The PDK used here is IHP SG13G2 with a modified .lib file: the timing, capacitance and power values were changed, while the .lef, .gds and wire RC files are unchanged. All results below are for the modified .lib, and differ from what the original PDK gives.

$ cat config.mk
export PLATFORM = ihp-sg13g2
export DESIGN_NAME = pid_cmd_parser
export DESIGN_NICKNAME = d
export VERILOG_FILES = /design/src/rtl/pid_cfg_pkg.sv /design/src/rtl/pid_cmd_parser_timeout.sv /design/src/rtl/pid_cmd_parser.sv
export SDC_FILE = /design/constraint.sdc
export NUM_CORES = 1
export LEC_CHECK = 0
export BUFFER_PORTS_ARGS = -buffer_cell sg13g2_buf_2
export CORE_MARGIN = 20
export CORE_UTILIZATION = 42
export DETAILED_ROUTE_END_ITERATION = 10
export LIB_FILES = /design/modified/sg13g2_stdcell_typ_1p20V_25C.lib
export SLEW_MARGIN = 40
export SYNTH_ARGS = -nofsm -noshare
export SYNTH_HDL_FRONTEND = slang
export SYNTH_HIERARCHICAL = 1
export SYNTH_SLANG_ARGS = --single-unit
$ cat constraint.sdc
create_clock -name clk -period 4 [get_ports clk]
set_input_delay 0.8 -clock clk [delete_from_list [all_inputs] [get_ports clk]]
set_output_delay 0.8 -clock clk [all_outputs]
set_load 0.05 [all_outputs]
$ cat src/rtl/pid_cfg_pkg.sv
// pid_cfg_pkg: shared definitions for the UART PID tuning command parser.
//   - gain_t      : Q8.8 unsigned gain (integer bits 7:0, fraction bits -1:-8)
//   - SYNC_BYTE / ACK / NAK framing and response codes
//   - cfg_addr_e  : register address map (ADDR[6:0])
//   - pid_state_e : packet parser FSM states
//   - reset values of the configuration registers
//   - calc_csum   : packet checksum helper
package pid_cfg_pkg;

  typedef logic [7:-8] gain_t;

  localparam logic [7:0] SYNC_BYTE = 8'hA5;
  localparam logic [7:0] ACK       = 8'h06;
  localparam logic [7:0] NAK       = 8'h15;

  typedef enum logic [6:0] {
    ADDR_KP_TACH   = 7'h00,
    ADDR_KI_TACH   = 7'h01,
    ADDR_KD_TACH   = 7'h02,
    ADDR_KP_WALL   = 7'h03,
    ADDR_KI_WALL   = 7'h04,
    ADDR_KD_WALL   = 7'h05,
    ADDR_DIST      = 7'h06,
    ADDR_BASE_TACH = 7'h07
  } cfg_addr_e;

  typedef enum logic [2:0] {
    ST_IDLE = 3'd0,
    ST_ADDR = 3'd1,
    ST_DHI  = 3'd2,
    ST_DLO  = 3'd3,
    ST_CSUM = 3'd4,
    ST_RESP = 3'd5
  } pid_state_e;

  localparam gain_t      KP_TACH_RST   = 16'h0F00;
  localparam gain_t      KP_WALL_RST   = 16'h0040;
  localparam gain_t      GAIN_ZERO     = 16'h0000;
  localparam logic [6:0] DIST_RST      = 7'd30;
  localparam logic [7:0] BASE_TACH_RST = 8'd12;

  // Packet checksum: XOR of address and both data bytes.
  function automatic logic [7:0] calc_csum(input logic [7:0] addr,
                                           input logic [7:0] d_hi,
                                           input logic [7:0] d_lo);
    return addr ^ d_hi ^ d_lo;
  endfunction

endpackage

$ cat src/rtl/pid_cmd_parser_timeout.sv
// cmd_timeout_timer: inter-byte idle counter for the command parser.
//   clk, reset : clock, asynchronous active-high reset
//   enable     : count while a packet is in progress
//   clear      : restart the count (a byte arrived)
//   expire     : high in the TIMEOUT_CLKS-th consecutive idle cycle; a clear
//                in that same cycle suppresses it, so an arriving byte wins
module cmd_timeout_timer
  import pid_cfg_pkg::*;
#(
  parameter int TIMEOUT_CLKS = 125000
) (
  input  logic clk,
  input  logic reset,
  input  logic enable,
  input  logic clear,
  output logic expire
);

  localparam int                CNT_W    = $clog2(TIMEOUT_CLKS + 1);
  localparam logic [CNT_W-1:0]  CNT_LAST = CNT_W'(TIMEOUT_CLKS - 1);

  logic [CNT_W-1:0] cnt_r;

  // Idle-cycle counter; holds at its last value until the parser leaves.
  always_ff @(posedge clk or posedge reset) begin
    if (reset) begin
      cnt_r <= {CNT_W{1'b0}};
    end else if (clear || !enable) begin
      cnt_r <= {CNT_W{1'b0}};
    end else if (cnt_r != CNT_LAST) begin
      cnt_r <= cnt_r + CNT_W'(1);
    end
  end

  assign expire = enable && !clear && (cnt_r == CNT_LAST);

endmodule

$ cat src/rtl/pid_cmd_parser.sv
// pid_cmd_parser: UART command parser for runtime PID tuning.
//   Packet: A5, ADDR, D_HI, D_LO, CSUM (CSUM = ADDR ^ D_HI ^ D_LO).
//   ADDR[7]=0 writes a register, ADDR[7]=1 reads it back.
// Ports:
//   clk, reset            : clock, asynchronous active-high reset
//   rx_valid, rx_data     : received byte strobe and data
//   tx_start, tx_data     : response byte strobe and data (to uart_tx)
//   tx_done               : transmitter finished the previous byte
//   k_{p,i,d}_{tach,wall} : Q8.8 PID gains
//   distance_cm_setpoint  : wall-follower distance setpoint
//   base_tach_count       : base tach edge-count setpoint
//   cfg_update            : one-cycle pulse after any register write
//   err_count             : saturating count of NAKed or aborted packets
module pid_cmd_parser
  import pid_cfg_pkg::*;
#(
  parameter int TIMEOUT_CLKS = 125000,
  parameter int GAIN_WIDTH   = 16,
  parameter int DIST_MIN     = 8,
  parameter int DIST_MAX     = 56
) (
  input  logic                  clk,
  input  logic                  reset,
  input  logic                  rx_valid,
  input  logic [7:0]            rx_data,
  output logic                  tx_start,
  output logic [7:0]            tx_data,
  input  logic                  tx_done,
  output logic [GAIN_WIDTH-1:0] k_p_tach,
  output logic [GAIN_WIDTH-1:0] k_i_tach,
  output logic [GAIN_WIDTH-1:0] k_d_tach,
  output logic [GAIN_WIDTH-1:0] k_p_wall,
  output logic [GAIN_WIDTH-1:0] k_i_wall,
  output logic [GAIN_WIDTH-1:0] k_d_wall,
  output logic [6:0]            distance_cm_setpoint,
  output logic [7:0]            base_tach_count,
  output logic                  cfg_update,
  output logic [7:0]            err_count
);

  pid_state_e state_r, state_s;

  logic [7:0] addr_r, dhi_r, dlo_r;
  gain_t      kp_tach_r, ki_tach_r, kd_tach_r;
  gain_t      kp_wall_r, ki_wall_r, kd_wall_r;
  logic [6:0] dist_r;
  logic [7:0] base_r;

  logic       tx_start_r;
  logic [7:0] tx_data_r;
  logic       cfg_update_r;
  logic [7:0] err_count_r;
  logic [7:0] resp_q_r [0:2];
  logic [1:0] resp_idx_r, resp_last_r;

  logic cap_addr_s, cap_dhi_s, cap_dlo_s, accept_s, tx_next_s, abort_s;
  logic csum_ok_s, addr_ok_s, dist_ok_s, is_read_s, pkt_ok_s, wr_s, nak_s;
  logic timer_en_s, expire_s;
  logic [15:0] rd_val_s;
  logic [7:0]  first_byte_s;

  assign timer_en_s = (state_r == ST_ADDR) || (state_r == ST_DHI) ||
                      (state_r == ST_DLO)  || (state_r == ST_CSUM);

  cmd_timeout_timer #(.TIMEOUT_CLKS(TIMEOUT_CLKS)) u_timeout (
    .clk    (clk),
    .reset  (reset),
    .enable (timer_en_s),
    .clear  (rx_valid),
    .expire (expire_s)
  );

  // Packet evaluation; the checksum byte is still on rx_data while in CSUM.
  always_comb begin
    csum_ok_s = (calc_csum(addr_r, dhi_r, dlo_r) == rx_data);
    addr_ok_s = (addr_r[6:0] <= ADDR_BASE_TACH);
    is_read_s = addr_r[7];
    if (!is_read_s && (addr_r[6:0] == ADDR_DIST)) begin
      dist_ok_s = (dlo_r >= 8'(DIST_MIN)) && (dlo_r <= 8'(DIST_MAX));
    end else begin
      dist_ok_s = 1'b1;
    end
    pkt_ok_s     = csum_ok_s && addr_ok_s && dist_ok_s;
    wr_s         = accept_s && pkt_ok_s && !is_read_s;
    nak_s        = accept_s && !pkt_ok_s;
    first_byte_s = pkt_ok_s ? ACK : NAK;
  end

  // Readback mux; narrow registers are zero-extended to 16 bits.
  always_comb begin
    rd_val_s = 16'h0000;
    case (addr_r[6:0])
      ADDR_KP_TACH:   rd_val_s = kp_tach_r;
      ADDR_KI_TACH:   rd_val_s = ki_tach_r;
      ADDR_KD_TACH:   rd_val_s = kd_tach_r;
      ADDR_KP_WALL:   rd_val_s = kp_wall_r;
      ADDR_KI_WALL:   rd_val_s = ki_wall_r;
      ADDR_KD_WALL:   rd_val_s = kd_wall_r;
      ADDR_DIST:      rd_val_s = {9'h000, dist_r};
      ADDR_BASE_TACH: rd_val_s = {8'h00, base_r};
      default:        rd_val_s = 16'h0000;
    endcase
  end

  // Next-state logic and datapath strobes.
  always_comb begin
    state_s    = state_r;
    cap_addr_s = 1'b0;
    cap_dhi_s  = 1'b0;
    cap_dlo_s  = 1'b0;
    accept_s   = 1'b0;
    tx_next_s  = 1'b0;
    abort_s    = 1'b0;
    case (state_r)
      ST_IDLE: begin
        if (rx_valid && (rx_data == SYNC_BYTE)) begin
          state_s = ST_ADDR;
        end else begin
          state_s = ST_IDLE;
        end
      end
      ST_ADDR: begin
        if (rx_valid) begin
          cap_addr_s = 1'b1;
          state_s    = ST_DHI;
        end else if (expire_s) begin
          abort_s = 1'b1;
          state_s = ST_IDLE;
        end else begin
          state_s = ST_ADDR;
        end
      end
      ST_DHI: begin
        if (rx_valid) begin
          cap_dhi_s = 1'b1;
          state_s   = ST_DLO;
        end else if (expire_s) begin
          abort_s = 1'b1;
          state_s = ST_IDLE;
        end else begin
          state_s = ST_DHI;
        end
      end
      ST_DLO: begin
        if (rx_valid) begin
          cap_dlo_s = 1'b1;
          state_s   = ST_CSUM;
        end else if (expire_s) begin
          abort_s = 1'b1;
          state_s = ST_IDLE;
        end else begin
          state_s = ST_DLO;
        end
      end
      ST_CSUM: begin
        if (rx_valid) begin
          accept_s = 1'b1;
          state_s  = ST_RESP;
        end else if (expire_s) begin
          abort_s = 1'b1;
          state_s = ST_IDLE;
        end else begin
          state_s = ST_CSUM;
        end
      end
      ST_RESP: begin
        // Incoming bytes are ignored here; only tx_done advances the response.
        if (tx_done && (resp_idx_r == resp_last_r)) begin
          state_s = ST_IDLE;
        end else if (tx_done) begin
          tx_next_s = 1'b1;
          state_s   = ST_RESP;
        end else begin
          state_s = ST_RESP;
        end
      end
      default: begin
        state_s = ST_IDLE;
      end
    endcase
  end

  // FSM state register.
  always_ff @(posedge clk or posedge reset) begin
    if (reset) begin
      state_r <= ST_IDLE;
    end else begin
      state_r <= state_s;
    end
  end

  // Packet field capture.
  always_ff @(posedge clk or posedge reset) begin
    if (reset) begin
      addr_r <= 8'h00;
      dhi_r  <= 8'h00;
      dlo_r  <= 8'h00;
    end else begin
      if (cap_addr_s) addr_r <= rx_data;
      if (cap_dhi_s)  dhi_r  <= rx_data;
      if (cap_dlo_s)  dlo_r  <= rx_data;
    end
  end

  // Configuration register file, written on the CSUM-accept edge.
  always_ff @(posedge clk or posedge reset) begin
    if (reset) begin
      kp_tach_r <= KP_TACH_RST;
      ki_tach_r <= GAIN_ZERO;
      kd_tach_r <= GAIN_ZERO;
      kp_wall_r <= KP_WALL_RST;
      ki_wall_r <= GAIN_ZERO;
      kd_wall_r <= GAIN_ZERO;
      dist_r    <= DIST_RST;
      base_r    <= BASE_TACH_RST;
    end else if (wr_s) begin
      case (addr_r[6:0])
        ADDR_KP_TACH:   kp_tach_r <= {dhi_r, dlo_r};
        ADDR_KI_TACH:   ki_tach_r <= {dhi_r, dlo_r};
        ADDR_KD_TACH:   kd_tach_r <= {dhi_r, dlo_r};
        ADDR_KP_WALL:   kp_wall_r <= {dhi_r, dlo_r};
        ADDR_KI_WALL:   ki_wall_r <= {dhi_r, dlo_r};
        ADDR_KD_WALL:   kd_wall_r <= {dhi_r, dlo_r};
        ADDR_DIST:      dist_r    <= dlo_r[6:0];
        ADDR_BASE_TACH: base_r    <= dlo_r;
        default: begin
        end
      endcase
    end
  end

  // Write-notification pulse and saturating error counter.
  always_ff @(posedge clk or posedge reset) begin
    if (reset) begin
      cfg_update_r <= 1'b0;
      err_count_r  <= 8'h00;
    end else begin
      cfg_update_r <= wr_s;
      if ((nak_s || abort_s) && (err_count_r != 8'hFF)) begin
        err_count_r <= err_count_r + 8'h01;
      end
    end
  end

  // Response queue and transmit handshake; the first byte goes out as RESP
  // is entered, each later byte only after the previous tx_done.
  always_ff @(posedge clk or posedge reset) begin
    if (reset) begin
      resp_q_r[0] <= 8'h00;
      resp_q_r[1] <= 8'h00;
      resp_q_r[2] <= 8'h00;
      resp_idx_r  <= 2'd0;
      resp_last_r <= 2'd0;
      tx_start_r  <= 1'b0;
      tx_data_r   <= 8'h00;
    end else if (accept_s) begin
      resp_q_r[0] <= first_byte_s;
      resp_q_r[1] <= rd_val_s[15:8];
      resp_q_r[2] <= rd_val_s[7:0];
      resp_idx_r  <= 2'd0;
      resp_last_r <= (pkt_ok_s && is_read_s) ? 2'd2 : 2'd0;
      tx_start_r  <= 1'b1;
      tx_data_r   <= first_byte_s;
    end else if (tx_next_s) begin
      resp_idx_r  <= resp_idx_r + 2'd1;
      tx_start_r  <= 1'b1;
      tx_data_r   <= resp_q_r[resp_idx_r + 2'd1];
    end else begin
      tx_start_r  <= 1'b0;
    end
  end

  assign tx_start             = tx_start_r;
  assign tx_data              = tx_data_r;
  assign k_p_tach             = kp_tach_r;
  assign k_i_tach             = ki_tach_r;
  assign k_d_tach             = kd_tach_r;
  assign k_p_wall             = kp_wall_r;
  assign k_i_wall             = ki_wall_r;
  assign k_d_wall             = kd_wall_r;
  assign distance_cm_setpoint = dist_r;
  assign base_tach_count      = base_r;
  assign cfg_update           = cfg_update_r;
  assign err_count            = err_count_r;

endmodule

$ cat ihp-sg13g2_excerpts/config.mk
# Some lines of ihp-sg13g2/config.mk
# A value set with ?= is a default, which the design's own settings replace.
export DONT_USE_CELLS += \
sg13g2_lgcp_1 \
sg13g2_sighold \
sg13g2_slgcp_1 \
sg13g2_dfrbp_2
export MIN_ROUTING_LAYER    ?= Metal2
export MAX_ROUTING_LAYER    ?= Metal5
$ cat ihp-sg13g2_excerpts/tech.lef
# Some lines of ihp-sg13g2/lef/sg13g2_tech.lef
LAYER Metal2
  TYPE ROUTING ;
  DIRECTION VERTICAL ;
  PITCH 0.48 ;
  WIDTH 0.20 ;
END Metal2
LAYER Metal3
  TYPE ROUTING ;
  DIRECTION HORIZONTAL ;
  PITCH 0.42 ;
  WIDTH 0.20 ;
END Metal3
LAYER Metal4
  TYPE ROUTING ;
  DIRECTION VERTICAL ;
  PITCH 0.48 ;
  WIDTH 0.20 ;
END Metal4
LAYER Metal5
  TYPE ROUTING ;
  DIRECTION HORIZONTAL ;
  PITCH 0.42 ;
  WIDTH 0.20 ;
END Metal5
# Some lines of ihp-sg13g2/lef/sg13g2_stdcell.lef
SITE CoreSite
  CLASS CORE ;
  SIZE 0.48 BY 3.78 ;
END CoreSite
$ cat ihp-sg13g2_excerpts/setRC.tcl
# Some lines of ihp-sg13g2/setRC.tcl
# Resistance in kohm and capacitance in pF, per um of wire. Final timing uses extracted values instead.
set_layer_rc -layer Metal2 -resistance 2.53519E-03 -capacitance 1.69121E-04
set_layer_rc -layer Metal3 -resistance 1.54329E-03 -capacitance 1.82832E-04
set_layer_rc -layer Metal4 -resistance 6.31424E-04 -capacitance 1.66454E-04
set_layer_rc -layer Metal5 -resistance 6.84051E-04 -capacitance 8.57431E-05
set_wire_rc -signal -resistance 2.07259E-03 -capacitance 1.73072E-04
set_wire_rc -clock -resistance 2.48603E-03 -capacitance 1.44812E-04
$ cat ihp-sg13g2_excerpts/modified/cells.lib
/* modified .lib (not the original values) */
/* Excerpt of the modified library that the flow read. It holds, for a selection of cell families,
   the type with the most instances after synthesis (run 1). It also covers part of the worst setup
   path after layout (run 1). Some of that path's arcs have their delay table, with only the index
   points near the path's slews and loads. Of an arc's conditions, only those that set its delay on
   the path are kept. Further tables are examples, with their first few index points only.
   Everything else is left out. */
/* /design/modified/sg13g2_stdcell_typ_1p20V_25C.lib (modified) */
library (sg13g2_stdcell_typ_1p20V_25C) {
  delay_model : table_lookup;
  capacitive_load_unit (1,pf);
  leakage_power_unit : "1pW";
  time_unit : "1ns";
  voltage_unit : "1V";
  nom_voltage : 1.2;
  power_lut_template (POWER_7x7ds1) {
    variable_1 : input_transition_time;
    variable_2 : total_output_net_capacitance;
  }
  lu_table_template (TIMING_DELAY_7x7ds1) {
    variable_1 : input_net_transition;
    variable_2 : total_output_net_capacitance;
  }
  power_lut_template (passive_POWER_7x1ds1) {
    variable_1 : input_transition_time;
  }
  cell (sg13g2_a22oi_1) {
    area : 10.8486;
    cell_leakage_power : 229.127;
    pin (Y) {
      direction : "output";
      function : "!((A1*A2)+(B1*B2))";
      timing () {
        related_pin : "A1";
        timing_sense : negative_unate;
        timing_type : combinational;
        cell_rise (TIMING_DELAY_7x7ds1) {
          index_1 ("0.0186, 0.0966, 0.174");
          index_2 ("0.001, 0.0234, 0.039");
          values ( \
            "0.037312, 0.128029, 0.190261", \
            "0.0565993, 0.151011, 0.2135", \
            "0.0680688, 0.17014, 0.233188" \
          );
        }
      }
      internal_power () {
        related_pin : "B2";
        rise_power (POWER_7x7ds1) {
          index_1 ("0.0186, 0.0966, 0.174");
          index_2 ("0.001, 0.0234");
          values ( \
            "0.0025071, 0.00274384", \
            "0.00225054, 0.00252477", \
            "0.00230132, 0.00250596" \
          );
        }
      }
    }
    pin (A1) {
      direction : "input";
      capacitance : 0.00273118;
      rise_capacitance : 0.0027109;
      fall_capacitance : 0.00275145;
    }
    pin (A2) {
      direction : "input";
      capacitance : 0.00272421;
      rise_capacitance : 0.00276941;
      fall_capacitance : 0.00267901;
    }
    pin (B1) {
      direction : "input";
      capacitance : 0.00267333;
      rise_capacitance : 0.00279404;
      fall_capacitance : 0.00255262;
    }
    pin (B2) {
      direction : "input";
      capacitance : 0.00265354;
      rise_capacitance : 0.00270934;
      fall_capacitance : 0.00259776;
    }
  }
  cell (sg13g2_and2_1) {
    area : 9.072;
    cell_leakage_power : 122.473;
    pin (X) {
      direction : "output";
      function : "(A*B)";
      timing () {
        related_pin : "A";
        timing_sense : positive_unate;
        timing_type : combinational;
        cell_rise (TIMING_DELAY_7x7ds1) {
          index_1 ("0.0186, 0.0966, 0.174");
          index_2 ("0.001, 0.0234");
          values ( \
            "0.0868497, 0.176957", \
            "0.129018, 0.220401", \
            "0.15669, 0.249155" \
          );
        }
      }
    }
    pin (A) {
      direction : "input";
      capacitance : 0.00200862;
      rise_capacitance : 0.00201005;
      fall_capacitance : 0.00200718;
    }
    pin (B) {
      direction : "input";
      capacitance : 0.00200353;
      rise_capacitance : 0.00204571;
      fall_capacitance : 0.00196136;
    }
  }
  cell (sg13g2_buf_1) {
    area : 7.2576;
    cell_leakage_power : 112.523;
    pin (X) {
      direction : "output";
      function : "A";
    }
    pin (A) {
      direction : "input";
      capacitance : 0.00178808;
      rise_capacitance : 0.00181126;
      fall_capacitance : 0.0017649;
    }
  }
  cell (sg13g2_buf_2) {
    area : 9.072;
    pin (X) {
      direction : "output";
      function : "A";
      timing () {
        related_pin : "A";
        timing_sense : positive_unate;
        timing_type : combinational;
        cell_rise (TIMING_DELAY_7x7ds1) {
          index_1 ("0.0186, 0.0966, 0.174");
          index_2 ("0.001, 0.0468");
          values ( \
            "0.056629, 0.127464", \
            "0.0944435, 0.16637", \
            "0.11891, 0.192333" \
          );
        }
      }
    }
    pin (A) {
      direction : "input";
      capacitance : 0.00206922;
      rise_capacitance : 0.00210377;
      fall_capacitance : 0.00203466;
    }
  }
  cell (sg13g2_dfrbpq_1) {
    area : 48.9888;
    cell_leakage_power : 581.988;
    pin (Q) {
      direction : "output";
      function : "IQ";
      timing () {
        related_pin : "CLK";
        timing_sense : non_unate;
        timing_type : rising_edge;
        cell_rise (TIMING_DELAY_7x7ds1) {
          index_1 ("0.0186, 0.0966");
          index_2 ("0.001, 0.0234");
          values ( \
            "0.131302, 0.186107", \
            "0.162862, 0.21815" \
          );
        }
      }
    }
    pin (CLK) {
      direction : "input";
      capacitance : 0.00238192;
      rise_capacitance : 0.00255364;
      fall_capacitance : 0.00218159;
      internal_power () {
        rise_power (passive_POWER_7x1ds1) {
          index_1 ("0.0186, 0.0966");
          values ( \
            "0.0125934, 0.012153" \
          );
        }
      }
    }
    pin (D) {
      direction : "input";
      capacitance : 0.00122087;
      rise_capacitance : 0.0012122;
      fall_capacitance : 0.00122956;
    }
    pin (RESET_B) {
      direction : "input";
      capacitance : 0.00437453;
      rise_capacitance : 0.00438307;
      fall_capacitance : 0.00436741;
    }
    ff (IQ,IQN) {
      clear : "RESET_B'";
      clocked_on : "CLK";
      next_state : "D";
    }
  }
  cell (sg13g2_inv_1) {
    area : 5.4432;
    cell_leakage_power : 64.2633;
    pin (Y) {
      direction : "output";
      function : "!(A)";
      timing () {
        related_pin : "A";
        timing_sense : negative_unate;
        timing_type : combinational;
        cell_rise (TIMING_DELAY_7x7ds1) {
          index_1 ("0.0186, 0.0966");
          index_2 ("0.001, 0.0234");
          values ( \
            "0.0222099, 0.0916887", \
            "0.0430201, 0.137569" \
          );
        }
      }
    }
    pin (A) {
      direction : "input";
      capacitance : 0.0031542;
      rise_capacitance : 0.00321112;
      fall_capacitance : 0.00309728;
    }
  }
  cell (sg13g2_mux2_1) {
    area : 18.144;
    cell_leakage_power : 337.484;
    pin (X) {
      direction : "output";
      function : "(!S*A0)+(S*A1)";
      timing () {
        related_pin : "S";
        timing_sense : positive_unate;
        timing_type : combinational;
        when : "(!A0 * A1)";
        cell_fall (TIMING_DELAY_7x7ds1) {
          index_1 ("0.3294, 0.6408, 1.263, 2.5074");
          index_2 ("0.001, 0.0234");
          values ( \
            "0.161369, 0.220155", \
            "0.201103, 0.265309", \
            "0.25377, 0.327364", \
            "0.325803, 0.41392" \
          );
        }
      }
      internal_power () {
        related_pin : "S";
        rise_power (POWER_7x7ds1) {
          index_1 ("0.0186, 0.0966");
          index_2 ("0.001, 0.0234, 0.039");
          values ( \
            "0.0087137, 0.00907908, 0.00910548", \
            "0.00862601, 0.00897286, 0.00902892" \
          );
        }
      }
    }
    pin (A0) {
      direction : "input";
      capacitance : 0.00241908;
      rise_capacitance : 0.00245602;
      fall_capacitance : 0.00238213;
    }
    pin (A1) {
      direction : "input";
      capacitance : 0.00250961;
      rise_capacitance : 0.0025464;
      fall_capacitance : 0.00247282;
    }
    pin (S) {
      direction : "input";
      capacitance : 0.00439377;
      rise_capacitance : 0.00443403;
      fall_capacitance : 0.00435351;
    }
  }
  cell (sg13g2_nand2_1) {
    area : 7.2576;
    cell_leakage_power : 74.746;
    pin (Y) {
      direction : "output";
      function : "!(A*B)";
    }
    pin (A) {
      direction : "input";
      capacitance : 0.00271277;
      rise_capacitance : 0.00275198;
      fall_capacitance : 0.00267357;
    }
    pin (B) {
      direction : "input";
      capacitance : 0.00279943;
      rise_capacitance : 0.00291027;
      fall_capacitance : 0.00268859;
    }
  }
  cell (sg13g2_nand4_1) {
    area : 10.8864;
    pin (Y) {
      direction : "output";
      function : "!(A*B*C*D)";
      timing () {
        related_pin : "B";
        timing_sense : negative_unate;
        timing_type : combinational;
        cell_fall (TIMING_DELAY_7x7ds1) {
          index_1 ("0.0186, 0.0966, 0.174, 0.3294");
          index_2 ("0.001, 0.0234, 0.039, 0.0648, 0.108");
          values ( \
            "0.0648131, 0.22677, 0.338094, 0.522253, 0.830181", \
            "0.0883651, 0.255915, 0.367785, 0.552633, 0.860725", \
            "0.105138, 0.283551, 0.396244, 0.580947, 0.889552", \
            "0.129373, 0.333813, 0.45121, 0.638049, 0.947128" \
          );
        }
      }
    }
    pin (A) {
      direction : "input";
      capacitance : 0.00269877;
      rise_capacitance : 0.00272832;
      fall_capacitance : 0.00266921;
    }
    pin (B) {
      direction : "input";
      capacitance : 0.00282972;
      rise_capacitance : 0.00292056;
      fall_capacitance : 0.00273887;
    }
    pin (C) {
      direction : "input";
      capacitance : 0.00284733;
      rise_capacitance : 0.00295011;
      fall_capacitance : 0.00274454;
    }
    pin (D) {
      direction : "input";
      capacitance : 0.00281938;
      rise_capacitance : 0.00293399;
      fall_capacitance : 0.00270477;
    }
  }
  cell (sg13g2_nor2_1) {
    area : 7.2576;
    cell_leakage_power : 152.579;
    pin (Y) {
      direction : "output";
      function : "!(A+B)";
    }
    pin (A) {
      direction : "input";
      capacitance : 0.00294946;
      rise_capacitance : 0.00292181;
      fall_capacitance : 0.0029771;
    }
    pin (B) {
      direction : "input";
      capacitance : 0.00283149;
      rise_capacitance : 0.00290299;
      fall_capacitance : 0.00275998;
    }
  }
  cell (sg13g2_nor4_2) {
    area : 21.7728;
    pin (Y) {
      direction : "output";
      function : "!(A+B+C+D)";
      timing () {
        related_pin : "D";
        timing_sense : negative_unate;
        timing_type : combinational;
        cell_rise (TIMING_DELAY_7x7ds1) {
          index_1 ("0.0966, 0.174");
          index_2 ("0.001, 0.0468");
          values ( \
            "0.0709605, 0.299735", \
            "0.0856162, 0.322126" \
          );
        }
      }
    }
    pin (A) {
      direction : "input";
      capacitance : 0.00558611;
      rise_capacitance : 0.00552158;
      fall_capacitance : 0.00565064;
    }
    pin (B) {
      direction : "input";
      capacitance : 0.00554565;
      rise_capacitance : 0.00552882;
      fall_capacitance : 0.00556246;
    }
    pin (C) {
      direction : "input";
      capacitance : 0.0055019;
      rise_capacitance : 0.00552915;
      fall_capacitance : 0.00547465;
    }
    pin (D) {
      direction : "input";
      capacitance : 0.00536795;
      rise_capacitance : 0.00554712;
      fall_capacitance : 0.00518878;
    }
  }
  cell (sg13g2_o21ai_1) {
    area : 9.072;
    cell_leakage_power : 144.37;
    pin (Y) {
      direction : "output";
      function : "!((A1+A2)*B1)";
      timing () {
        related_pin : "A1";
        timing_sense : negative_unate;
        timing_type : combinational;
        cell_rise (TIMING_DELAY_7x7ds1) {
          index_1 ("0.0186, 0.0966");
          index_2 ("0.001, 0.0234");
          values ( \
            "0.0487943, 0.163248", \
            "0.0696043, 0.186903" \
          );
        }
      }
    }
    pin (A1) {
      direction : "input";
      capacitance : 0.00273096;
      rise_capacitance : 0.00280599;
      fall_capacitance : 0.00265593;
    }
    pin (A2) {
      direction : "input";
      capacitance : 0.00270589;
      rise_capacitance : 0.00285731;
      fall_capacitance : 0.00255446;
    }
    pin (B1) {
      direction : "input";
      capacitance : 0.0025998;
      rise_capacitance : 0.00267269;
      fall_capacitance : 0.00252691;
    }
  }
  cell (sg13g2_or3_1) {
    area : 12.7008;
    cell_leakage_power : 114.608;
    pin (X) {
      direction : "output";
      function : "(A+B+C)";
      timing () {
        related_pin : "A";
        timing_sense : positive_unate;
        timing_type : combinational;
        cell_rise (TIMING_DELAY_7x7ds1) {
          index_1 ("0.0186, 0.0966");
          index_2 ("0.001, 0.0234, 0.039");
          values ( \
            "0.0522907, 0.10708, 0.142485", \
            "0.085408, 0.140516, 0.175889" \
          );
        }
      }
    }
    pin (A) {
      direction : "input";
      capacitance : 0.00277583;
      rise_capacitance : 0.00278715;
      fall_capacitance : 0.00276452;
    }
    pin (B) {
      direction : "input";
      capacitance : 0.00270456;
      rise_capacitance : 0.00274389;
      fall_capacitance : 0.00266524;
    }
    pin (C) {
      direction : "input";
      capacitance : 0.0025713;
      rise_capacitance : 0.00267435;
      fall_capacitance : 0.00246825;
    }
  }
  cell (sg13g2_xnor2_1) {
    area : 14.5152;
    cell_leakage_power : 185.029;
    pin (Y) {
      direction : "output";
      function : "!(A^B)";
    }
    pin (A) {
      direction : "input";
      capacitance : 0.0047223;
      rise_capacitance : 0.00475018;
      fall_capacitance : 0.00469442;
    }
    pin (B) {
      direction : "input";
      capacitance : 0.00427418;
      rise_capacitance : 0.00429207;
      fall_capacitance : 0.00425629;
    }
  }
  cell (sg13g2_xor2_1) {
    area : 14.5152;
    pin (X) {
      direction : "output";
      function : "(A^B)";
      timing () {
        related_pin : "A";
        timing_sense : positive_unate;
        timing_type : combinational;
        when : "!B";
        cell_rise (TIMING_DELAY_7x7ds1) {
          index_1 ("0.0186, 0.0966");
          index_2 ("0.001, 0.0234");
          values ( \
            "0.0639335, 0.18302", \
            "0.0967448, 0.215228" \
          );
        }
      }
    }
    pin (A) {
      direction : "input";
      capacitance : 0.00482603;
      rise_capacitance : 0.00488347;
      fall_capacitance : 0.00476858;
    }
    pin (B) {
      direction : "input";
      capacitance : 0.00431391;
      rise_capacitance : 0.00438209;
      fall_capacitance : 0.00424574;
    }
  }
}
The following results are with the modified .lib, not the original.
### Word level (Yosys, flattened, before mapping)

Index checks and enable logic that the tools add are counted.

| word-level totals | value |
|---|---|
| output and inout port bits | 129 |
| word-level logic and storage cells | 122 |
| input bits | 12 |
| register bits after elaboration | 201 |

| cells by class | value |
|---|---|
| bitwise gates (word level) | 3 |
| add/subtract/negate cells | 3 |
| multiplexer cells | 37 |
| equality and inequality tests | 18 |
| magnitude comparators | 4 |
| reduce and logical (&&, ||, !) cells | 35 |

Operators by type and width:

| operator | count |
|---|---|
| $pmux W16 S8 | 1 |
| $mux W17 | 2 |
| $mux W8 | 4 |
| $eq A7 B3 Y1 const B | 4 |
| $pmux W3 S6 | 1 |
| $add A17 B1 Y17 const B | 1 |
| $eq A17 B17 Y1 const B | 1 |
| $ne A17 B17 Y1 const B | 1 |
| $bmux W8 S2 | 1 |
| $mux W1 | 16 |
| $reduce_and A2 Y1 | 8 |
| $xor A8 B8 Y8 | 2 |
| $eq A7 B2 Y1 const B | 2 |
| $mux W2 | 7 |
| $logic_and A1 B1 Y1 | 13 |
| $mux W3 | 4 |
| $add A8 B1 Y8 const B | 1 |
| $eq A8 B8 Y1 | 1 |
| $eq A8 B8 Y1 const B | 1 |
| $ge A8 B4 Y1 const B | 1 |
| $le A8 B6 Y1 const B | 1 |
| $ne A8 B8 Y1 const B | 1 |
| $eq A7 B1 Y1 const B | 1 |
| $le A7 B3 Y1 const B | 1 |
| other kinds (14) | 24 |

### Depth between registers and ports, before layout

Gate-level depths: netlist (run 1).

| depth | value |
|---|---|
| depth in word-level cells | 11 |
| depth in mapped cells | 14 |
| mapped depth without buffers | 12 |

### Cells and area by module

Netlist (run 1), hierarchy kept.

Modules (own cells, without submodules):

| module | area an instance (sq um) | cells each | instances | seq. area each (sq um) |
|---|---|---|---|---|
| pid_cmd_parser | 15488.1 | 709 | 1 | 8720.0 |
| cmd_timeout_timer | 1705.5 | 100 | 1 | 832.8 |

### Worst setup path after synthesis (run 1)

OpenSTA, ideal clock, no wires.

| timing | value |
|---|---|
| path kind | input to register |
| start | input port rx_data[2] |
| end | register dist_r[5], in the netlist distance_cm_setpoint[5] |
| library setup time | 0.101 ns |
| data required time | 3.899 ns |
| cell stages on the path | 8 |
| arrival time | 1.804 ns |
| path buffers | 2 |
| setup slack | 2.095 ns |
| path through | buf_4 xor2_1 xnor2_1 nand4_1 nor4_2 and4_1 buf_2 mux2_1 |

| on the way | value |
|---|---|
| word-level cells in the longest chain between the ends | 6 |

RTL lines:

| what | line | text |
|---|---|---|
| start: declaration | pid_cmd_parser.sv:25 | `input logic [7:0] rx_data,` |
| $eq A8 B8 Y1 | pid_cmd_parser.sv:75 | `csum_ok_s = (calc_csum(addr_r, dhi_r, dlo_r) == rx_data);` |
| $logic_and A1 B1 Y1 (2 in series) | pid_cmd_parser.sv:83 | `pkt_ok_s = csum_ok_s && addr_ok_s && dist_ok_s;` |
| $logic_and A1 B1 Y1 (2 in series) | pid_cmd_parser.sv:84 | `wr_s = accept_s && pkt_ok_s && !is_read_s;` |
| $reduce_and A2 Y1 (no source line) | - |  |
| end signal: assignment | pid_cmd_parser.sv:224 | `ADDR_DIST: dist_r <= dlo_r[6:0];` |
| end: declaration | pid_cmd_parser.sv:46 | `logic [6:0] dist_r;` |

Every way passes these cells.
A chain may end at the register's enable or synchronous reset.

### Final worst setup path (run 1)

| timing | value |
|---|---|
| start | input port rx_data[2] |
| end | register base_r[7], in the netlist base_tach_count[7] |

| on the way | value |
|---|---|
| word-level cells in the longest chain between the ends | 6 |

RTL lines:

| what | line | text |
|---|---|---|
| $eq A8 B8 Y1 | pid_cmd_parser.sv:75 |  |
| $logic_and A1 B1 Y1 (2 in series) | pid_cmd_parser.sv:83 |  |
| $logic_and A1 B1 Y1 (2 in series) | pid_cmd_parser.sv:84 |  |
| $reduce_and A2 Y1 (no source line) | - |  |
| end signal: assignment | pid_cmd_parser.sv:225 | `ADDR_BASE_TACH: base_r <= dlo_r;` |
| end: declaration | pid_cmd_parser.sv:47 | `logic [7:0] base_r;` |

Every way passes these cells.

### Use of the excerpt's cells after synthesis (run 1)

Instances and area:

| cell type | count | area of all instances (sq um) |
|---|---|---|
| dfrbpq_1 | 195 | 9552.8 |
| mux2_1 | 139 | 2522.0 |
| o21ai_1 | 43 | 390.1 |
| nand2_1 | 41 | 297.6 |
| a22oi_1 | 39 | 423.1 |
| inv_1 | 37 | 201.4 |
| nor2_1 | 26 | 188.7 |
| buf_1 | 24 | 174.2 |
| xnor2_1 | 23 | 333.8 |
| xor2_1 | 17 | 246.8 |
| buf_2 | 16 | 145.2 |
| nand4_1 | 10 | 108.9 |
| and2_1 | 8 | 72.6 |
| or3_1 | 4 | 50.8 |
| nor4_2 | 3 | 65.3 |
| other types (22) | 184 | 2420.4 |
| total | 809 | 17193.6 |

### Cell delays on the worst setup path of the routed design (run 1)

With extracted wires. A load is pins plus wire; the timer also models wire resistance, so a delay can differ from the table's value at that load.

| launch | value |
|---|---|
| path kind | input to register |
| arrival at the input port | 0.8000 ns |

Arcs:

| cell type | arc | edge in and out | wire delay to the input (ns) | input slew (ns) | fanout | load (pF) | arc delay (ns) | arrival at the output (ns) |
|---|---|---|---|---|---|---|---|---|
| buf_2 | A -> X | rise -> rise | 0.0001 | 0.0002 | 5 | 0.0292 | 0.0908 | 0.8909 |
| xor2_1 | A -> X | rise -> rise | 0.0008 | 0.0691 | 1 | 0.0060 | 0.1119 | 1.0035 |
| xnor2_1 | A -> Y | rise -> rise | 0.0000 | 0.0707 | 1 | 0.0072 | 0.1002 | 1.1038 |
| nand4_1 | B -> Y | rise -> fall | 0.0001 | 0.0857 | 2 | 0.0133 | 0.1765 | 1.2804 |
| nor4_2 | D -> Y | fall -> rise | 0.0002 | 0.1617 | 8 | 0.0303 | 0.2335 | 1.5142 |
| nand4_1 | B -> Y | rise -> fall | 0.0003 | 0.2530 | 8 | 0.0810 | 0.7241 | 2.2386 |
| mux2_1 | S -> X | fall -> fall | 0.0017 | 0.8080 | 1 | 0.0027 | 0.2204 | 2.4607 |

| end of the path | value |
|---|---|
| arrival time | 2.4608 ns |
| data required time | 4.2437 ns |
| setup slack | 1.7829 ns |

The following results are with the modified .lib, not the original.
==> results of run 1 <==
[placed cells by master, fill, tap and decap left out, types with 15 or more instances in the layout]
cell / instances
dfrbpq_1: 195
buf_2: 143
mux2_1: 139
buf_1: 83
o21ai_1: 43
nand2_1: 41
a22oi_1: 39
inv_1: 37
a21oi_1: 36
buf_8: 33
nand3_1: 27
nor2_1: 26
xnor2_1: 23
xor2_1: 17
buf_16: 16
nor3_1: 15
nor2b_1: 15
[critical path, delay by kind of cell]
kind | cells | cell delay [ns]
xor+xnor | 2 | 0.21
mux | 1 | 0.22
buf+inv | 1 | 0.09
simple gates | 3 | 1.13
[sequential cells by signal, summed over array words and instances (netlist names)]
| register | cells |
|---|---|
| tx_start | 1 |
| k_p_wall | 16 |
| k_i_tach | 16 |
| base_tach_count | 8 |
| k_i_wall | 16 |
| dhi_r | 8 |
| resp_idx_r | 2 |
| resp_q_r | 19 |
| state_r | 3 |
| cfg_update | 1 |
| k_d_tach | 16 |
| err_count | 8 |
| addr_r | 8 |
| dlo_r | 8 |
| tx_data | 8 |
| k_d_wall | 16 |
| u_timeout/cnt_r | 17 |
| resp_last_r | 1 |
| distance_cm_setpoint | 7 |
| k_p_tach | 16 |
[kinds of logic after synthesis]
logic type,after synthesis,synth area share
flip-flops,195,0.556
AND/OR/NAND/NOR,183,0.0993
XOR/XNOR,40,0.0338
AO/OA/AOI/OAI,132,0.0774
multiplexers,144,0.158
buffers and inverters,115,0.0762
[stage by stage]
stage	instance area, µm²	worst slack, ns	power, W	cells
after floorplan	17200	0.289	0.00434	809
after global placement	18000	1.45	0.00451	955
after detailed placement	18000	1.44	0.00452	955
after CTS	19500	1.84	0.00639	1007
after global routing	19500	1.71	0.00659	1007
final	19500	1.78	0.00639	1007
[area by class of cell]
class	instances	area, µm²
fillers	2217	20200
flip-flops and latches	195	9550
multi-input cells	499	6330
repair buffers	223	1870
clock buffers	52	1530
inverters	38	212
[metal layers]
layer / vias up / GRT usage
Metal2: 3124 / 0.194
Metal4: 6 / 0.000297
Metal1: 3403 / -
Metal5: - / 0
Metal3: 98 / 0.148
[report_power, final]
| group | total, W | switching (W) | internal, W |
|---|---|---|---|
| sequential | 0.00357 | 0.000196 | 0.00338 |
| combinational | 0.000928 | 0.000561 | 0.000367 |
| clock | 0.00189 | 0.000532 | 0.00135 |
[worst min path at each step]
stage / endpoint / slack [ns]
floorplan: resp_q_r[4] / 0.21
global placement: tx_data[5] / 0.22
detailed placement: tx_data[7] / 0.22
CTS: tx_data[7] / 0.23
global route: tx_data[7] / 0.24
finish: tx_data[5] / 0.23
==> impl_metrics.yaml, run 1 <==
run_status:
  run_status: "complete, but fails checks"
  violations: "fanout limit"
cts:
  cts_buffers: 49
  clk_path_buf_depth: 3
  cts_hold_buffers: 0
  clk_pin_slew_ns: 0.03
  clk_latency_ns: 0.34
  post_cts_resized: 0
  cts_setup_buffers: 0
  root_buffer: "buf_8"
  cts_max_level: 5
  cts.sinks: 195
  cts_tree: "built"
timing:
  slew_violations: 0
  slew_headroom: 0.678
  worst_hold_slack_ns: 0.225
  finalCritPeriodShare: 0.554
  fanout_violations: 1
  period_minus_slack_ns: 2.22
  worst_clock_skew_ns: 0.00533
  hold_viol: 0
  tns_ns: 0
  setup_violations: 0
  rsz0062_at_grt: "false"
  tightest_slew_ns: 0.808
  fmax_ghz: 0.451
finish:
  utilization: 0.491
  area_delta_synth_final_pct: 13.4
  drive_gt1_frac: 0.200
  diodes: 0
  fin_nets: 1018
detailed_routing:
  route.metal3.wl_mm: 18.5
  metal2Wirelength_mm: 18.6
  first_pass_iters: 7
  initialDrtViolationCount: 301
  wl_per_cell_um: 37.2
  remaining_drc_errors: 0
  route.antenna.remaining_nets: 0
  top_layer: "Metal5"
  viasPerCell: 6.58
  dr_wl_metal4_um: 419
  vias: 6631
  routed_wl_mm: 37.5
worst_setup_path:
  rrSetupSlack_ns: 1.92
  r2r_cells: 6
  cp_cell_sequence: "buf_2 -> xor2_1 -> xnor2_1 -> nand4_1 -> nor4_2 -> nand4_1 -> mux2_1"
  start_kind: "primary input"
  crit_path_top_delay_cell: "nand4_1"
  crit_fanout: 8
  timing.rr.start: "addr_r[0]"
  slowest_delay_ns: 0.72
  worstSetupPathType: "in -> reg"
  end_kind: "flop"
  crit_arrival_ns: 2.46
  critical_path.startpoint: "rx_data[2]"
  cp_common_cell: "nand4_1"
  worstReg2RegEnd: "k_p_wall[0]"
  cp-endpoint: "base_tach_count[7]"
  required_ns: 4.24
floorplan:
  num_rows: 52
  start_util: 0.433
  dieArea_um2: 58700
  core_um2: 39700
  ios: 141
  nWellTaps: 0
  die_w_um: 242
  die_h_um: 242
worst_hold_path:
  hold_depth: 2
  hold_start: "tx_data[5]"
  hold_class: "reg -> reg"
logic_synthesis:
  yosysTopAreaCellShare: 0.556
  netlist_area_um2: 17200
  yosys-top-cells-area: "dfrbpq_1 56%, mux2_1 15%, a22oi_1 2.5%"
  syn_area_per_cell_um2: 21.3
  yosysMostFrequentCell: "dfrbpq_1"
  ys_types: 37
  ys_seq_elements: 195
  yosysTopAreaCell: "dfrbpq_1"
  synth_fp_nets: 821
  netlist_instances: 809
  synth-main-ff-cell: "dfrbpq_1"
  yosysWarnings: 4
  netlist_top_cells_count: "195 x dfrbpq_1, 139 x mux2_1, 43 x o21ai_1, 41 x nand2_1, 39 x a22oi_1"
  seq_area_frac_synth: 0.556
global_route:
  track_usage: 0.0845
  grt-ovfl-total: 0
  antenna_found_initial: 0
  grt_pass1_vias: 7039
  grt_pass1_wl_mm: 55.7
  grt_max_degree: 17
run:
  cap_violations: 0
pwr:
  p_leak_nw: 1340
  ir_drop_mv: 6.23
  power.density_nw_per_um2: 327
placement:
  hpwl_mm: 29.3
  portBuffers: 140
  gp_congestion: 0.541
Power figures use the tool's default switching activity.
==> run 2: changes to the inputs <==
- PLACE_DENSITY: not set -> 0.65
- clock period: 4 -> 1.9 ns (I/O delays scaled with it)
The following results are with the modified .lib, not the original.
==> run 2 against run 1 <==
Cell count increased by 2.3%. The run still ends with fanout limit unresolved. Worst hold slack got worse by 0.0094 ns. Via count increased by 1.7%. Sequential share of layout area decreased by 0.44 points. Cell area increased by 0.91%. Wire length decreased by 1.1%. First-iteration DRC count increased by 1.7%. Sequential power increased by 110%. Power increased by 110%. Global-route usage decreased by 0.095 points. Clock power increased by 110%. Utilization increased by 0.45 points.
==> impl_metrics.yaml, run 2 (synthesized netlist as in run 1, its figures left out) <==
finish:
  diodes: 0
  regMostFlops: "resp_q_r"
  num-fill-cells: 2169
  top_regs: "resp_q_r (19), u_timeout/cnt_r (17)"
  area_delta_synth_final_pct: 14.4
  layout_commonest_cell: "dfrbpq_1"
  drive_gt1_frac: 0.199
  largest_register_ffs: 19
  fin_nets: 1041
  layout.cells.most_common_list: "195 x dfrbpq_1, 146 x buf_2, 139 x mux2_1, 103 x buf_1, 43 x o21ai_1"
cts:
  root_buffer: "buf_8"
  cts_max_level: 5
  cts_buffers: 49
  cts_hold_buffers: 0
  clk_latency_ns: 0.35
  cts.sinks: 195
  cts_tree: "built"
  clk_path_buf_depth: 3
  post_cts_resized: 0
  clk_pin_slew_ns: 0.03
  cts_setup_buffers: 0
timing:
  slew_violations: 0
  tns_ns: 0
  hold_viol: 0
  worst_clock_skew_ns: 0.0103
  fmax_ghz: 0.580
  fanout_violations: 1
  setup_violations: 0
  rsz0062_at_grt: "false"
  finalCritPeriodShare: 0.907
  tightest_slew_ns: 0.584
  period_minus_slack_ns: 1.72
  slew_headroom: 0.767
run_status:
  run_status: "complete, but fails checks"
  violations: "fanout limit"
pwr:
  ir_drop_mv: 14.0
  power.density_nw_per_um2: 682
  p_leak_nw: 1340
  total_power_w: 0.0134
detailed_routing:
  route.antenna.remaining_nets: 0
  viasPerCell: 6.55
  routed_wl_mm: 37.1
  initialDrtViolationCount: 306
  vias: 6746
  first_pass_iters: 4
  wl_per_cell_um: 36.0
  remaining_drc_errors: 0
worst_setup_path:
  worstSetupPathType: "reg -> reg"
  end_kind: "flop"
  crit_fanout: 8
  crit_arrival_ns: 1.96
  required_ns: 2.14
  r2r_cells: 12
  start_kind: "flop"
run:
  cap_violations: 0
placement:
  hpwl_mm: 28.8
  gp_congestion: 0.530
  portBuffers: 140
global_route:
  antenna_found_initial: 0
  metal4_usage: 0.00223
  grt_pass1_vias: 7205
  grt_pass1_wl_mm: 55.4
  grt_max_degree: 17
  metal3_usage: 0.142
  busiest_layer: "Metal2"
  track_usage: 0.0836
  grt-ovfl-total: 0
  grt_use_metal2: 0.195
floorplan:
  die_h_um: 242
  ios: 141
  die_w_um: 242
  dieArea_um2: 58700
  core_um2: 39700
  num_rows: 52
  nWellTaps: 0
  start_util: 0.433
worst_hold_path:
  hold_depth: 3
  hold_class: "in -> reg"
run 2: power breakdown:
part / internal, W / total, W / switching (W)
clock network: 0.00285 / 0.00395 / 0.00110
logic: 0.000788 / 0.00195 / 0.00116
registers: 0.00711 / 0.00752 / 0.000409
total: 0.0107 / 0.0134 / 0.00268
run 2: worst paths after layout:
kind | from | slack [ns] | to
max reg2reg | state_r[2] | 0.18 | err_count[4]
max in group asynchronous | reset | 0.97 | err_count[7]
min in group asynchronous | reset | 0.38 | u_timeout/cnt_r[7]
min | rx_data[1] | 0.22 | dlo_r[1]
min reg2reg | tx_data[5] | 0.23 | tx_data[5]
max | state_r[2] | 0.18 | err_count[4]
run 2: area by class of cell:
| type | count | area, µm² | area share |
|---|---|---|---|
| Clock buffer | 52 | 1530 | 0.0778 |
| Multi-Input combinational cell | 499 | 6330 | 0.322 |
| Sequential cell | 195 | 9550 | 0.485 |
| Timing Repair Buffer | 246 | 2040 | 0.104 |
| Inverter | 38 | 218 | 0.0111 |
run 2: worst max-delay path, stage by stage (launching register included):
cell and delay, ns:
dfrbpq_1 0.22, or3_1 0.10, and2_1 0.16, nand2b_1 0.13, nor2_1 0.07, nand4_1 0.17, inv_1 0.11, nor2b_1 0.13
nand3_1 0.12, nand4_1 0.06, nor4_1 0.10, nor4_1 0.14, xor2_1 0.11
run 2: per-layer routing:
layer / up-vias / wire [µm]
Metal3: 125 / 17900
Metal1: 3438 / -
Metal4: 3 / 777
Metal5: - / 8
Metal2: 3180 / 18400
run 2: metrics by stage:
stage,instances,hold slack [ns],area [µm²],worst slack [ns],util
2_1_floorplan,809,0.210,17200,0.387,-
3_3_place_gp,978,0.222,18100,0.113,0.457
3_5_place_dp,978,0.226,18100,0.0870,0.457
4_1_cts,1030,0.191,19700,0.184,0.495
5_1_grt,1030,0.193,19700,0.00340,0.495
6_report,1030,0.216,19700,0.177,0.495
